$ cat config.mk
export PLATFORM = asap7
export DESIGN_NAME = fwd_ctrl
export DESIGN_NICKNAME = d
export VERILOG_FILES = /design/src/rtl/fwd_ctrl.sv
export SDC_FILE = /design/constraint.sdc
export NUM_CORES = 1
export LEC_CHECK = 0
export ABC_AREA = 1
export BUFFER_PORTS_ARGS = -buffer_cell BUFx2_ASAP7_75t_R
export CORE_MARGIN = 1
export CORE_UTILIZATION = 57
export CORNER = TC
export DETAILED_ROUTE_END_ITERATION = 7
export MAX_ROUTING_LAYER = M5
export PLACE_DENSITY = 0.9
export SLEW_MARGIN = 20
export SYNTH_ARGS = -nofsm -noshare
export SYNTH_HDL_FRONTEND = slang
export SYNTH_SLANG_ARGS = --single-unit
$ cat constraint.sdc
# times in ps, capacitances in fF
create_clock -name clk -period 280 [get_ports clk]
set_clock_uncertainty 15 [all_clocks]
set_input_delay 14 -clock clk [delete_from_list [all_inputs] [get_ports clk]]
set_output_delay 14 -clock clk [all_outputs]
set_load 0.5 [all_outputs]
$ cat src/rtl/fwd_ctrl.sv
`default_nettype none
// ============================================================================
// Module      : fwd_ctrl
// Description : Operand-forwarding and load-use hazard controller for a
//               5-stage pipeline. Tracks destination registers from ID
//               through EX, MEM and WB. Produces registered EX operand-mux
//               selects (00 regfile, 01 EX/MEM, 10 MEM/WB). Raises a
//               combinational stall on load-use hazards.
// Ports       : clk, rst_n (async, active-low), hold (global freeze),
//               flush (kill ID instruction),
//               id_rs/id_rt/id_use_rs/id_use_rt (ID sources),
//               id_rd/id_regwrite/id_memread (ID destination info),
//               fwd_a_sel/fwd_b_sel (registered selects), stall (comb).
// Config      : FWD_LOAD_STALL_EN enables load-use detection and bubble
//               insertion. Without it, stall is tied 0 and load-ness is
//               not tracked (the compiler owns load-delay spacing).
// Revision    : 1.0 - initial release
// ============================================================================
module fwd_ctrl #(
    parameter int REGW = 5
) (
    input  logic            clk,
    input  logic            rst_n,
    input  logic            hold,
    input  logic            flush,
    input  logic [REGW-1:0] id_rs,
    input  logic [REGW-1:0] id_rt,
    input  logic            id_use_rs,
    input  logic            id_use_rt,
    input  logic [REGW-1:0] id_rd,
    input  logic            id_regwrite,
    input  logic            id_memread,
    output logic [1:0]      fwd_a_sel,
    output logic [1:0]      fwd_b_sel,
    output logic            stall
);

    localparam logic [1:0] c_SEL_REGFILE = 2'b00;
    localparam logic [1:0] c_SEL_EXMEM   = 2'b01;
    localparam logic [1:0] c_SEL_MEMWB   = 2'b10;

    // Pipeline tracking state
    logic [REGW-1:0] ex_rd_q,  ex_rd_d;
    logic            ex_rw_q,  ex_rw_d;
    logic [REGW-1:0] mem_rd_q;
    logic            mem_rw_q;
    logic [REGW-1:0] wb_rd_q;
    logic            wb_rw_q;
    logic [1:0]      fwd_a_q,  fwd_a_d;
    logic [1:0]      fwd_b_q,  fwd_b_d;

    logic            w_bubble;
    logic            w_unused;

    // A source is forwarded only when read, nonzero, and matching a live
    // writer. The instruction now in EX is the newest producer, so it wins.
    function automatic logic [1:0] sel_for(
        input logic [REGW-1:0] src,
        input logic            used,
        input logic [REGW-1:0] exr,
        input logic            exw,
        input logic [REGW-1:0] memr,
        input logic            memw
    );
        logic [1:0] sel;
        sel = c_SEL_REGFILE;
        if (used && (src != '0)) begin
            if (exw && (src == exr))
                sel = c_SEL_EXMEM;
            else if (memw && (src == memr))
                sel = c_SEL_MEMWB;
        end
        return sel;
    endfunction

`ifdef FWD_LOAD_STALL_EN
    logic ex_ld_q, ex_ld_d;
    logic w_load_use;

    assign w_load_use = ex_ld_q && ex_rw_q && (ex_rd_q != '0) &&
                        ((id_use_rs && (id_rs == ex_rd_q)) ||
                         (id_use_rt && (id_rt == ex_rd_q)));
    // A flushed ID instruction is being discarded, so it cannot stall.
    assign stall    = w_load_use && !flush;
    assign w_bubble = flush || w_load_use;
`else
    assign stall    = 1'b0;
    assign w_bubble = flush;
`endif

    always_comb begin
        ex_rd_d = id_rd;
        ex_rw_d = id_regwrite;
        fwd_a_d = sel_for(id_rs, id_use_rs, ex_rd_q, ex_rw_q, mem_rd_q, mem_rw_q);
        fwd_b_d = sel_for(id_rt, id_use_rt, ex_rd_q, ex_rw_q, mem_rd_q, mem_rw_q);
`ifdef FWD_LOAD_STALL_EN
        ex_ld_d = id_memread;
`endif
        // A bubble neither writes nor consumes, so it carries no forwarding.
        if (w_bubble) begin
            ex_rd_d = '0;
            ex_rw_d = 1'b0;
            fwd_a_d = c_SEL_REGFILE;
            fwd_b_d = c_SEL_REGFILE;
`ifdef FWD_LOAD_STALL_EN
            ex_ld_d = 1'b0;
`endif
        end
    end

    always_ff @(posedge clk or negedge rst_n) begin
        if (!rst_n) begin
            ex_rd_q  <= '0;
            ex_rw_q  <= 1'b0;
            mem_rd_q <= '0;
            mem_rw_q <= 1'b0;
            wb_rd_q  <= '0;
            wb_rw_q  <= 1'b0;
            fwd_a_q  <= c_SEL_REGFILE;
            fwd_b_q  <= c_SEL_REGFILE;
`ifdef FWD_LOAD_STALL_EN
            ex_ld_q  <= 1'b0;
`endif
        end else if (!hold) begin
            ex_rd_q  <= ex_rd_d;
            ex_rw_q  <= ex_rw_d;
            mem_rd_q <= ex_rd_q;
            mem_rw_q <= ex_rw_q;
            wb_rd_q  <= mem_rd_q;
            wb_rw_q  <= mem_rw_q;
            fwd_a_q  <= fwd_a_d;
            fwd_b_q  <= fwd_b_d;
`ifdef FWD_LOAD_STALL_EN
            ex_ld_q  <= ex_ld_d;
`endif
        end
    end

    assign fwd_a_sel = fwd_a_q;
    assign fwd_b_sel = fwd_b_q;

    // The register file writes through, so WB needs no forward path. The WB
    // tracking state is kept for visibility only. id_memread has no
    // consumer when load-use detection is compiled out.
    assign w_unused = ^{wb_rd_q, wb_rw_q, id_memread};

endmodule
`default_nettype wire

======== Word-level counts from Yosys, hierarchy flattened ========
Cells that the tools add are included.
operators by class
  equal/unequal tests ..................... 4
  mux-type cells .......................... 10
  reductions and logical operators ........ 8
operator list
  cell                 count
  5-bit equality test  4
  2-bit 2-to-1 mux     8
  5-bit nonzero test   2
  1-bit logical AND    6
  5-bit 2-to-1 mux     1
  1-bit 2-to-1 mux     1
word-level totals
  register bits after elaboration ......... 16
  bits of input ports ..................... 23
  output and inout bits ................... 5
  logic and storage cells ................. 28

======== Logic depth before layout (Yosys ltp) ========
Gate-level depths: netlist of the first run.
  word-level depth ........................ 6
  gate-level depth with buffers ........... 6
  gate-level depth less buffers ........... 5

======== Worst setup path after synthesis of the first run ========
No wires, ideal clock.
  path kind ............................... flip-flop to flip-flop
  from .................................... register ex_rd_q[0]
  to ...................................... register fwd_a_q[0], in the netlist fwd_a_sel[0]
  arrival ................................. 154.0 ps
  data required time ...................... 241.7 ps
  setup slack ............................. 87.7 ps
  cell stages (with the launch flop) ...... 5
  period minus slack after synthesis ...... 192.3 ps
  cells stage by stage .................... DFFASRHQNx1 -> XOR2x2 -> AND3x1 -> NAND2x1 -> OAI21x1
between the ends
  longest elaborated chain between the ends .. 5
RTL lines
  item                    RTL line  text
  start, declared         43        logic [REGW-1:0] ex_rd_q, ex_rd_d;
  start signal, assigned  125       ex_rd_q <= ex_rd_d;
  5-bit equality test     68        if (exw && (src == exr))
  1-bit logical AND       68
  2-bit 2-to-1 mux        68
  2-bit 2-to-1 mux        67        if (used && (src != '0)) begin
  2-bit 2-to-1 mux        100       if (w_bubble) begin
  end signal, assigned    119       fwd_a_q <= c_SEL_REGFILE;
  end signal, assigned    131       fwd_a_q <= fwd_a_d;
  end, declared           49        logic [1:0] fwd_a_q, fwd_a_d;
No other way between the ends.
A chain may end at the register's enable or synchronous reset.

======== Worst setup path after layout of the first run ========
  from .................................... register ex_rd_q[1]
  to ...................................... register fwd_b_q[0], in the netlist fwd_b_sel[0]
between the ends
  longest elaborated chain between the ends .. 5
RTL lines
  item                  RTL line  text
  5-bit equality test   68
  1-bit logical AND     68
  2-bit 2-to-1 mux      68
  2-bit 2-to-1 mux      67
  2-bit 2-to-1 mux      100
  end signal, assigned  120       fwd_b_q <= c_SEL_REGFILE;
  end signal, assigned  132       fwd_b_q <= fwd_b_d;
  end, declared         50        logic [1:0] fwd_b_q, fwd_b_d;
No other way between the ends.

==> run summary, run 1 <==
OUTCOME
---------------------------------------------------------------------------------------
Run status                                                                 finished, final reports clean

FINAL LAYOUT
---------------------------------------------------------------------------------------
Share of cells above drive strength 1                                             0.448
Post-layout instance area                                                      20.7 µm²
Number of diodes added for antenna fixing                                             0
End-of-flow core utilization                                                      0.769
Total Nets Final                                                                    189
Layout Area Growth over Synthesis                                                 30.6%
Final non-filler cell total                                                         203
Number of fill cells                                                                131

SYNTHESIS
---------------------------------------------------------------------------------------
Synthesized instance count                                                          108
Post-synthesis sequential area ratio                                              0.383
Yosys synthesis warning count                                                         1
Biggest area contributors in the synthesized netlist                       DFFASRHQNx1_ASAP7_75t_R, XOR2x2_ASAP7_75t_R, NAND2x1_ASAP7_75t_R
Average cell area after synthesis                                             0.146 µm²
Biggest area consumer among synthesized cells                              DFFASRHQNx1_ASAP7_75t_R
Netlist cell types                                                                   19
FF+latch count, synth                                                                16
Fraction of synthesized cell area taken by the top area cell type                 0.383
Netlist area before placement                                                  15.8 µm²

ROUTING
---------------------------------------------------------------------------------------
Ratio of routed vias to standard cells                                             5.20
Remaining antenna violation count                                                     0
Post-detailed-route wirelength per cell                                         1.34 µm
Via Count                                                                         1,055
DRT Pass-1 Iters                                                                      2
Detailed-route wire length                                                       272 µm
Number of violations reported at the end of detailed-routing iteration 0             16
Drt drc                                                                               0

GLOBAL ROUTE
---------------------------------------------------------------------------------------
Global-route track usage on M4                                                   0.0219
Tot GR Track Use                                                                 0.0938
M3 global-route usage                                                             0.160
Wire length of the first global-routing pass                                     469 µm
Global routing M2 resource utilization                                            0.138
Most used routing layer                                                              M3
Congestion Overflow GR                                                                0
Number of global-route vias before repair                                         1,125
Maximum number of pins on one net before global-route repair                         25

FLOORPLANNING
---------------------------------------------------------------------------------------
Core Footprint                                                                 26.9 µm²
Die Outline Area                                                               52.8 µm²
Number of top-level pins                                                             28
Number of core rows                                                                  19
Die Width                                                                       7.27 µm
Starting density of the core                                                      0.589
Die Ht                                                                          7.27 µm

CLOCKING
---------------------------------------------------------------------------------------
Clk Latency, worst-skew pair                                                      43 ps
Clk pin slew, worst setup/hold paths                                              28 ps
Clock tree from TritonCTS                                                          done
H-Tree Depth                                                                          1
Maximum number of buffers from clock root to sink                                     2
Cell chosen for the clock root                                             BUFx2_ASAP7_75t_R
CTS buffer count                                                                      3
Sinks on Clock Net                                                                   16

WORST SETUP PATH
---------------------------------------------------------------------------------------
Launch point of the worst reg-to-reg path                                    ex_rd_q[1]
Element type at the critical path end                                          register
Data arrival at the endpoint of the critical path                                215 ps
Launch point of the worst path                                               ex_rd_q[1]
Worst Reg2Reg Path Length in Cells                                                    4
FF-to-FF End                                                               fwd_b_sel[0]
Startpoint types                                                               register
Timing endpoint of the critical path                                       fwd_b_sel[0]
Reg2reg setup slack                                                               77 ps
Required time worst endpoint                                                     292 ps
Critical path type                                                              reg2reg
CP max FO                                                                             3

PLACED DESIGN
---------------------------------------------------------------------------------------
Post-place setup slack                                                          78.7 ps
Input/output buffers                                                                 25
Placer congestion estimate                                                        0.500
Cell count after placement                                                          182
Post-DP HPWL                                                                     211 µm
Cell area reported after detailed placement                                    19.0 µm²

TIMING
---------------------------------------------------------------------------------------
Fraction of the cycle the final worst path needs                                  0.727
Relative slew slack                                                               0.687
Unrepaired setup endpoints after global routing                                   false
Tightest Pin Transition                                                          100 ps
Worst path setup slack after routing                                            76.6 ps
Final Hold Violating Endpoints                                                        0
Number of pins exceeding their max-slew limit in the final report                     0
Fin crit period                                                                  203 ps
Top achievable clock speed                                                     4920 MHz
Final hold slack                                                                1.78 ps
Number of endpoints failing setup at the final stage                                  0
Setup TNS Final                                                                    0 ps

WORST HOLD PATH
---------------------------------------------------------------------------------------
Classification of the worst-slack hold path                                      in2reg

JOB
---------------------------------------------------------------------------------------
Maximum Capacitance Violations                                                        0

POWER
---------------------------------------------------------------------------------------
Total Power Consumption                                                          153 µW
Static leakage power                                                            13.1 nW
Maximum VDD drop                                                              0.00378 V
Power density over cell area                                                7390 nW/µm²

[flip-flops by register name, summed over array words and instances (netlist names)]
register,cells
fwd_b_sel,2
mem_rd_q,5
ex_rw_q,1
ex_rd_q,5
mem_rw_q,1
fwd_a_sel,2
[per-layer routing]
layer / wire length, µm / up-vias
M1: - / 433
M6: 0 / 0
M3: 147 / 52
M2: 87 / 548
M4: 20 / 22
M5: 16 / 0
M7: 0 / -
[cell usage after synthesis]
cell type                number
BUFx6f_ASAP7_75t_R            1
NAND3x1_ASAP7_75t_R           2
NOR3x1_ASAP7_75t_R            3
OAI21x1_ASAP7_75t_R           4
AND3x1_ASAP7_75t_R            4
INVx2_ASAP7_75t_R             2
OA21x2_ASAP7_75t_R            6
AOI21x1_ASAP7_75t_R           2
DFFASRHQNx1_ASAP7_75t_R      16
NOR2x1_ASAP7_75t_R            7
BUFx2_ASAP7_75t_R             2
XNOR2x2_ASAP7_75t_R           4
BUFx3_ASAP7_75t_R             1
NAND2x1_ASAP7_75t_R          18
XOR2x2_ASAP7_75t_R           16
INVx1_ASAP7_75t_R            12
AO22x1_ASAP7_75t_R            6
TIEHIx1_ASAP7_75t_R           1
TIELOx1_ASAP7_75t_R           1
[cell usage in the layout (no fill, tap or decap)]
cell,Yosys,layout
BUFx2_ASAP7_75t_R,2,45
NAND2x1_ASAP7_75t_R,18,18
XOR2x2_ASAP7_75t_R,16,16
DFFASRHQNx1_ASAP7_75t_R,16,16
TIEHIx1_ASAP7_75t_R,1,16
INVx1_ASAP7_75t_R,12,12
NOR2x1_ASAP7_75t_R,7,7
AO22x1_ASAP7_75t_R,6,6
OA21x2_ASAP7_75t_R,6,6
AND3x1_ASAP7_75t_R,4,4
XNOR2x2_ASAP7_75t_R,4,4
OAI21x1_ASAP7_75t_R,4,4
NOR3x1_ASAP7_75t_R,3,3
INVx2_ASAP7_75t_R,2,2
AOI21x1_ASAP7_75t_R,2,2
NAND3x1_ASAP7_75t_R,2,2
TIELOx1_ASAP7_75t_R,1,1
BUFx8_ASAP7_75t_R,0,1
[worst min-delay path by stage]
stage	endpoint	start	cells past startpoint	slack, ps
floorplan	ex_rd_q[0]	rst_n	0	-22
global placement	mem_rw_q	rst_n	1	9
detailed placement	fwd_b_sel[1]	rst_n	1	10
CTS	fwd_a_sel[0]	id_rs[2]	5	0.4
global route	ex_rd_q[3]	id_rd[3]	4	2
finish	fwd_a_sel[0]	id_rs[2]	5	2
[power breakdown]
group | internal (mW) | switching, mW | total (mW) | leakage (nW)
Sequential | 0.0525 | 0.00549 | 0.0580 | 2.57
Clock | 0.0230 | 0.0212 | 0.0442 | 0.443
Combinational | 0.0290 | 0.0216 | 0.0506 | 10.1
[area by class of cell]
cell class | instances | area (µm²) | share of cell area
flip-flops and latches | 16 | 6.07 | 0.294
tie cells | 17 | 0.744 | 0.0360
repair buffers | 42 | 3.06 | 0.148
multi-input cells | 72 | 8.65 | 0.418
well taps | 38 | 1.11 | 0.0536
clock buffers | 4 | 0.394 | 0.0191
inverters | 14 | 0.642 | 0.0311
[worst max-delay path: stages (launching register included)]
cell and delay [ps]:
DFFASRHQNx1_ASAP7_75t_R 75, XOR2x2_ASAP7_75t_R 40, AND3x1_ASAP7_75t_R 27, NAND2x1_ASAP7_75t_R 15, OAI21x1_ASAP7_75t_R 14
[kinds of logic after synthesis]
| logic type | after synthesis | share of synthesized area |
|---|---|---|
| AND/OR/NAND/NOR | 34 | 0.211 |
| XOR/XNOR | 20 | 0.203 |
| AO/OA/AOI/OAI | 18 | 0.133 |
| buffers and inverters | 18 | 0.0645 |
| flip-flops | 16 | 0.383 |
| other | 2 | 0.00553 |
[repair_timing]
| action | in CTS | in global routing |
|---|---|---|
| setup buffers | 0 | 0 |
| gates resized for setup | 0 | 0 |
| endpoints found under the hold margin | 26 | 0 |
| hold buffers | 17 | 0 |
No activity file was read; power rests on OpenSTA's default activity.
==> run 2, diff against run 1 <==
- CORE_UTILIZATION: 57 -> 49
- PLACE_DENSITY: 0.9 -> 0.83
- clock period: 280 -> 180 ps (I/O delays scaled with it)
==> run 2 against run 1 <==
  * The run now ends with negative setup slack unresolved
  * Die area is 12% higher
  * Setup slack worse by 98 ps
  * Clock power up 10%
  * Via count up 12%
  * Utilization is 2.2 points lower
  * Global-route usage shrank 0.50 points
  * Critical path depth is the same
  * First-iteration DRC count is 31% lower
  * Count of clock-buffer cells in the layout shrank 1
  * Register-to-register slack worse by 98 ps
  * Maximum frequency grew 0.82%
  * Final cell count grew 12%
  * Largest power group is now combinational logic
==> run summary, run 2 (synthesis results as in run 1) <==
POWER
---------------------------------------------------------------------------------------
Static leakage power                                                            15.4 nW   was 13.1 nW
Maximum VDD drop                                                              0.00719 V   was 0.00378 V
Total Power Consumption                                                          237 µW   was 153 µW
Proportion of total power due to net switching                                    0.333   was 0.316
Power density over cell area                                               10,500 nW/µm²   was 7390 nW/µm²
Power spent charging and discharging nets                                       79.0 µW   was 48.3 µW
Part of the power in combinational logic                                          0.417   was 0.331
Sequential group share of total power                                             0.378   was 0.380
Clock network fraction of total power                                             0.205   was 0.289
Internal Power                                                                   158 µW   was 104 µW

TIMING
---------------------------------------------------------------------------------------
Relative slew slack                                                               0.786   was 0.687
Fin crit period                                                                  202 ps   was 203 ps
Unrepaired setup endpoints after global routing                                    true   was false
Number of endpoints failing setup at the final stage                                  4   was 0
Final Hold Violating Endpoints                                                        0   unchanged
Final hold slack                                                               0.947 ps   was 1.78 ps
Tightest Pin Transition                                                         68.5 ps   was 100 ps
Worst path setup slack after routing                                           -21.8 ps   was 76.6 ps
Number of pins exceeding their max-slew limit in the final report                     0   unchanged
Top achievable clock speed                                                     4960 MHz   was 4920 MHz
Fraction of the cycle the final worst path needs                                   1.12   was 0.727

PLACED DESIGN
---------------------------------------------------------------------------------------
Post-DP HPWL                                                                     230 µm   was 211 µm
Placer congestion estimate                                                        0.511   was 0.500
Input/output buffers                                                                 25   unchanged

WORST SETUP PATH
---------------------------------------------------------------------------------------
Critical path type                                                              reg2reg   unchanged
Reg2reg setup slack                                                              -22 ps   was 77 ps
Largest delay contributor family on the critical path                        flip-flops   unchanged
CP max FO                                                                             3   unchanged
Launch point of the worst reg-to-reg path                                    ex_rd_q[0]   was ex_rd_q[1]
Startpoint types                                                               register   unchanged
Maximum single-stage delay on the critical path                                   74 ps   was 75 ps
Launch point of the worst path                                               ex_rd_q[0]   was ex_rd_q[1]
Required time worst endpoint                                                     191 ps   was 292 ps
Cells along the critical path                                              XOR2x2 -> AND3x1 -> NAND2x1 -> OAI21x1   unchanged
WP depth                                                                              4   unchanged
FF-to-FF End                                                               fwd_a_sel[0]   was fwd_b_sel[0]
Worst Path Buf+Inv                                                                    0   unchanged
Worst Reg2Reg Path Length in Cells                                                    4   unchanged
Slowest-stage cell, CP                                                     DFFASRHQNx1_ASAP7_75t_R   unchanged
Data arrival at the endpoint of the critical path                                213 ps   was 215 ps
Timing endpoint of the critical path                                       fwd_a_sel[0]   was fwd_b_sel[0]
Element type at the critical path end                                          register   unchanged

FINAL LAYOUT
---------------------------------------------------------------------------------------
Layout Area Growth over Synthesis                                                 43.1%   was 30.6%
Largest regs                                                               ex_rd_q x5, mem_rd_q x5   unchanged
Total Nets Final                                                                    213   was 189
Leading cell type in the layout, fill and taps excluded                    BUFx2_ASAP7_75t_R   unchanged
Share of cells above drive strength 1                                             0.532   was 0.448
Number of diodes added for antenna fixing                                             0   unchanged
Most frequent cells in the layout                                          BUFx2_ASAP7_75t_R, NAND2x1_ASAP7_75t_R, XOR2x2_ASAP7_75t_R, DFFASRHQNx1_ASAP7_75t_R, TIEHIx1_ASAP7_75t_R   unchanged

CLOCKING
---------------------------------------------------------------------------------------
Cell chosen for the clock root                                             BUFx2_ASAP7_75t_R   unchanged
Sinks on Clock Net                                                                   16   unchanged
Clock tree from TritonCTS                                                          done   unchanged
Maximum number of buffers from clock root to sink                                     2   unchanged
Clk Latency, worst-skew pair                                                      43 ps   about the same
CTS buffer count                                                                      3   unchanged
Clk pin slew, worst setup/hold paths                                              28 ps   about the same
H-Tree Depth                                                                          1   unchanged

GLOBAL ROUTE
---------------------------------------------------------------------------------------
Wire length of the first global-routing pass                                     516 µm   was 469 µm
M3 global-route usage                                                             0.157   was 0.160
Tot GR Track Use                                                                 0.0888   was 0.0938
Most used routing layer                                                              M3   unchanged
Number of global-route vias before repair                                         1,213   was 1,125
Congestion Overflow GR                                                                0   unchanged
Global routing M2 resource utilization                                            0.122   was 0.138
Maximum number of pins on one net before global-route repair                         17   was 25
Global-route track usage on M4                                                   0.0290   was 0.0219

FLOORPLANNING
---------------------------------------------------------------------------------------
Die Outline Area                                                               59.0 µm²   was 52.8 µm²
Starting density of the core                                                      0.522   was 0.589
Core Footprint                                                                 30.3 µm²   was 26.9 µm²
Die Width                                                                       7.68 µm   was 7.27 µm
Die Ht                                                                          7.68 µm   was 7.27 µm
Number of top-level pins                                                             28   unchanged
Number of core rows                                                                  20   was 19

ROUTING
---------------------------------------------------------------------------------------
Number of violations reported at the end of detailed-routing iteration 0             11   was 16
Via Count                                                                         1,183   was 1,055
DRT Pass-1 Iters                                                                      4   was 2
Detailed-route wire length                                                       316 µm   was 272 µm
Drt drc                                                                               0   unchanged
Remaining antenna violation count                                                     0   unchanged
Post-detailed-route wirelength per cell                                         1.39 µm   was 1.34 µm
Ratio of routed vias to standard cells                                             5.19   was 5.20

WORST HOLD PATH
---------------------------------------------------------------------------------------
Classification of the worst-slack hold path                                      in2reg   unchanged
Worst hold path startpoint                                                     id_rt[0]   was id_rs[2]

OUTCOME
---------------------------------------------------------------------------------------
Run status                                                                 finished with violations   was finished, final reports clean
Violated checks                                                            negative setup slack

JOB
---------------------------------------------------------------------------------------
Maximum Capacitance Violations                                                        0   unchanged

==> run 2: cell count changes in the layout (fill, tap and decap cells not counted), moves of 2 or more <==
cell,delta
BUFx2_ASAP7_75t_R,+10
INVx1_ASAP7_75t_R,-2
BUFx3_ASAP7_75t_R,+13
INVx2_ASAP7_75t_R,+2
==> run 2: how the worst min path moves through the flow <==
stage                   end  slack (ps)  cells after the start
2_1_floorplan    ex_rd_q[0]         -27                      0
3_3_place_gp       mem_rw_q           4                      1
3_5_place_dp       mem_rw_q           4                      1
4_1_cts          ex_rd_q[4]        0.02                      4
5_1_grt        fwd_a_sel[1]           2                      5
6_report       fwd_b_sel[1]         0.9                      5
==> run 2: repair_timing <==
item	4_1_cts	5_1_grt
endpoints found under the hold margin	27	2
pin swaps	4	3
endpoints found under the setup margin	4	4
gates resized for setup	0	5
hold buffers	26	2
setup buffers	2	3
==> run 2: through the flow <==
stage	util	setup slack, ps	std cells	cell area [µm²]	setup TNS, ps
after floorplan	-	-12.3	123	16.5	-44.3
after global placement	0.652	-19.0	192	19.8	-68.7
after detailed placement	0.652	-22.9	192	19.8	-78.2
after CTS	0.728	-24.1	223	22.1	-86.2
after global routing	0.747	-26.1	228	22.6	-102
final	0.747	-21.8	228	22.6	-81.8
==> run 2: area by class of cell <==
| cell class | instances | area, µm² |
|---|---|---|
| fill | 150 | 7.68 |
| multi-input combinational | 72 | 8.70 |
| tie | 17 | 0.744 |
| sequential | 16 | 6.07 |
| tap | 40 | 1.17 |
| clock buffer | 3 | 0.219 |
| inverter | 14 | 0.671 |
| timing repair buffer | 66 | 5.07 |
==> run 2: worst register-to-register path, delay by kind of cell (launching register included) <==
| kind | cells | stage delay [ps] |
|---|---|---|
| xor+xnor | 1 | 40 |
| compound gates | 1 | 14 |
| simple gates | 2 | 42 |
| flops | 1 | 74 |
==> run 2: routing by layer <==
layer | routed length, µm | vias up
M7 | 0 | -
M6 | 0 | 0
M1 | - | 480
M2 | 101 | 625
M4 | 28 | 18
M3 | 170 | 60
M5 | 15 | 0
==> run 2: power groups by stage <==
stage | Clock, mW | Combinational (mW) | Sequential (mW)
floorplan | 0 | 0.0571 | 0.0915
global placement | 0 | 0.0789 | 0.0918
detailed placement | 0 | 0.0802 | 0.0920
CTS | 0.0495 | 0.0923 | 0.0895
global route | 0.0532 | 0.102 | 0.0899
finish | 0.0487 | 0.0988 | 0.0895
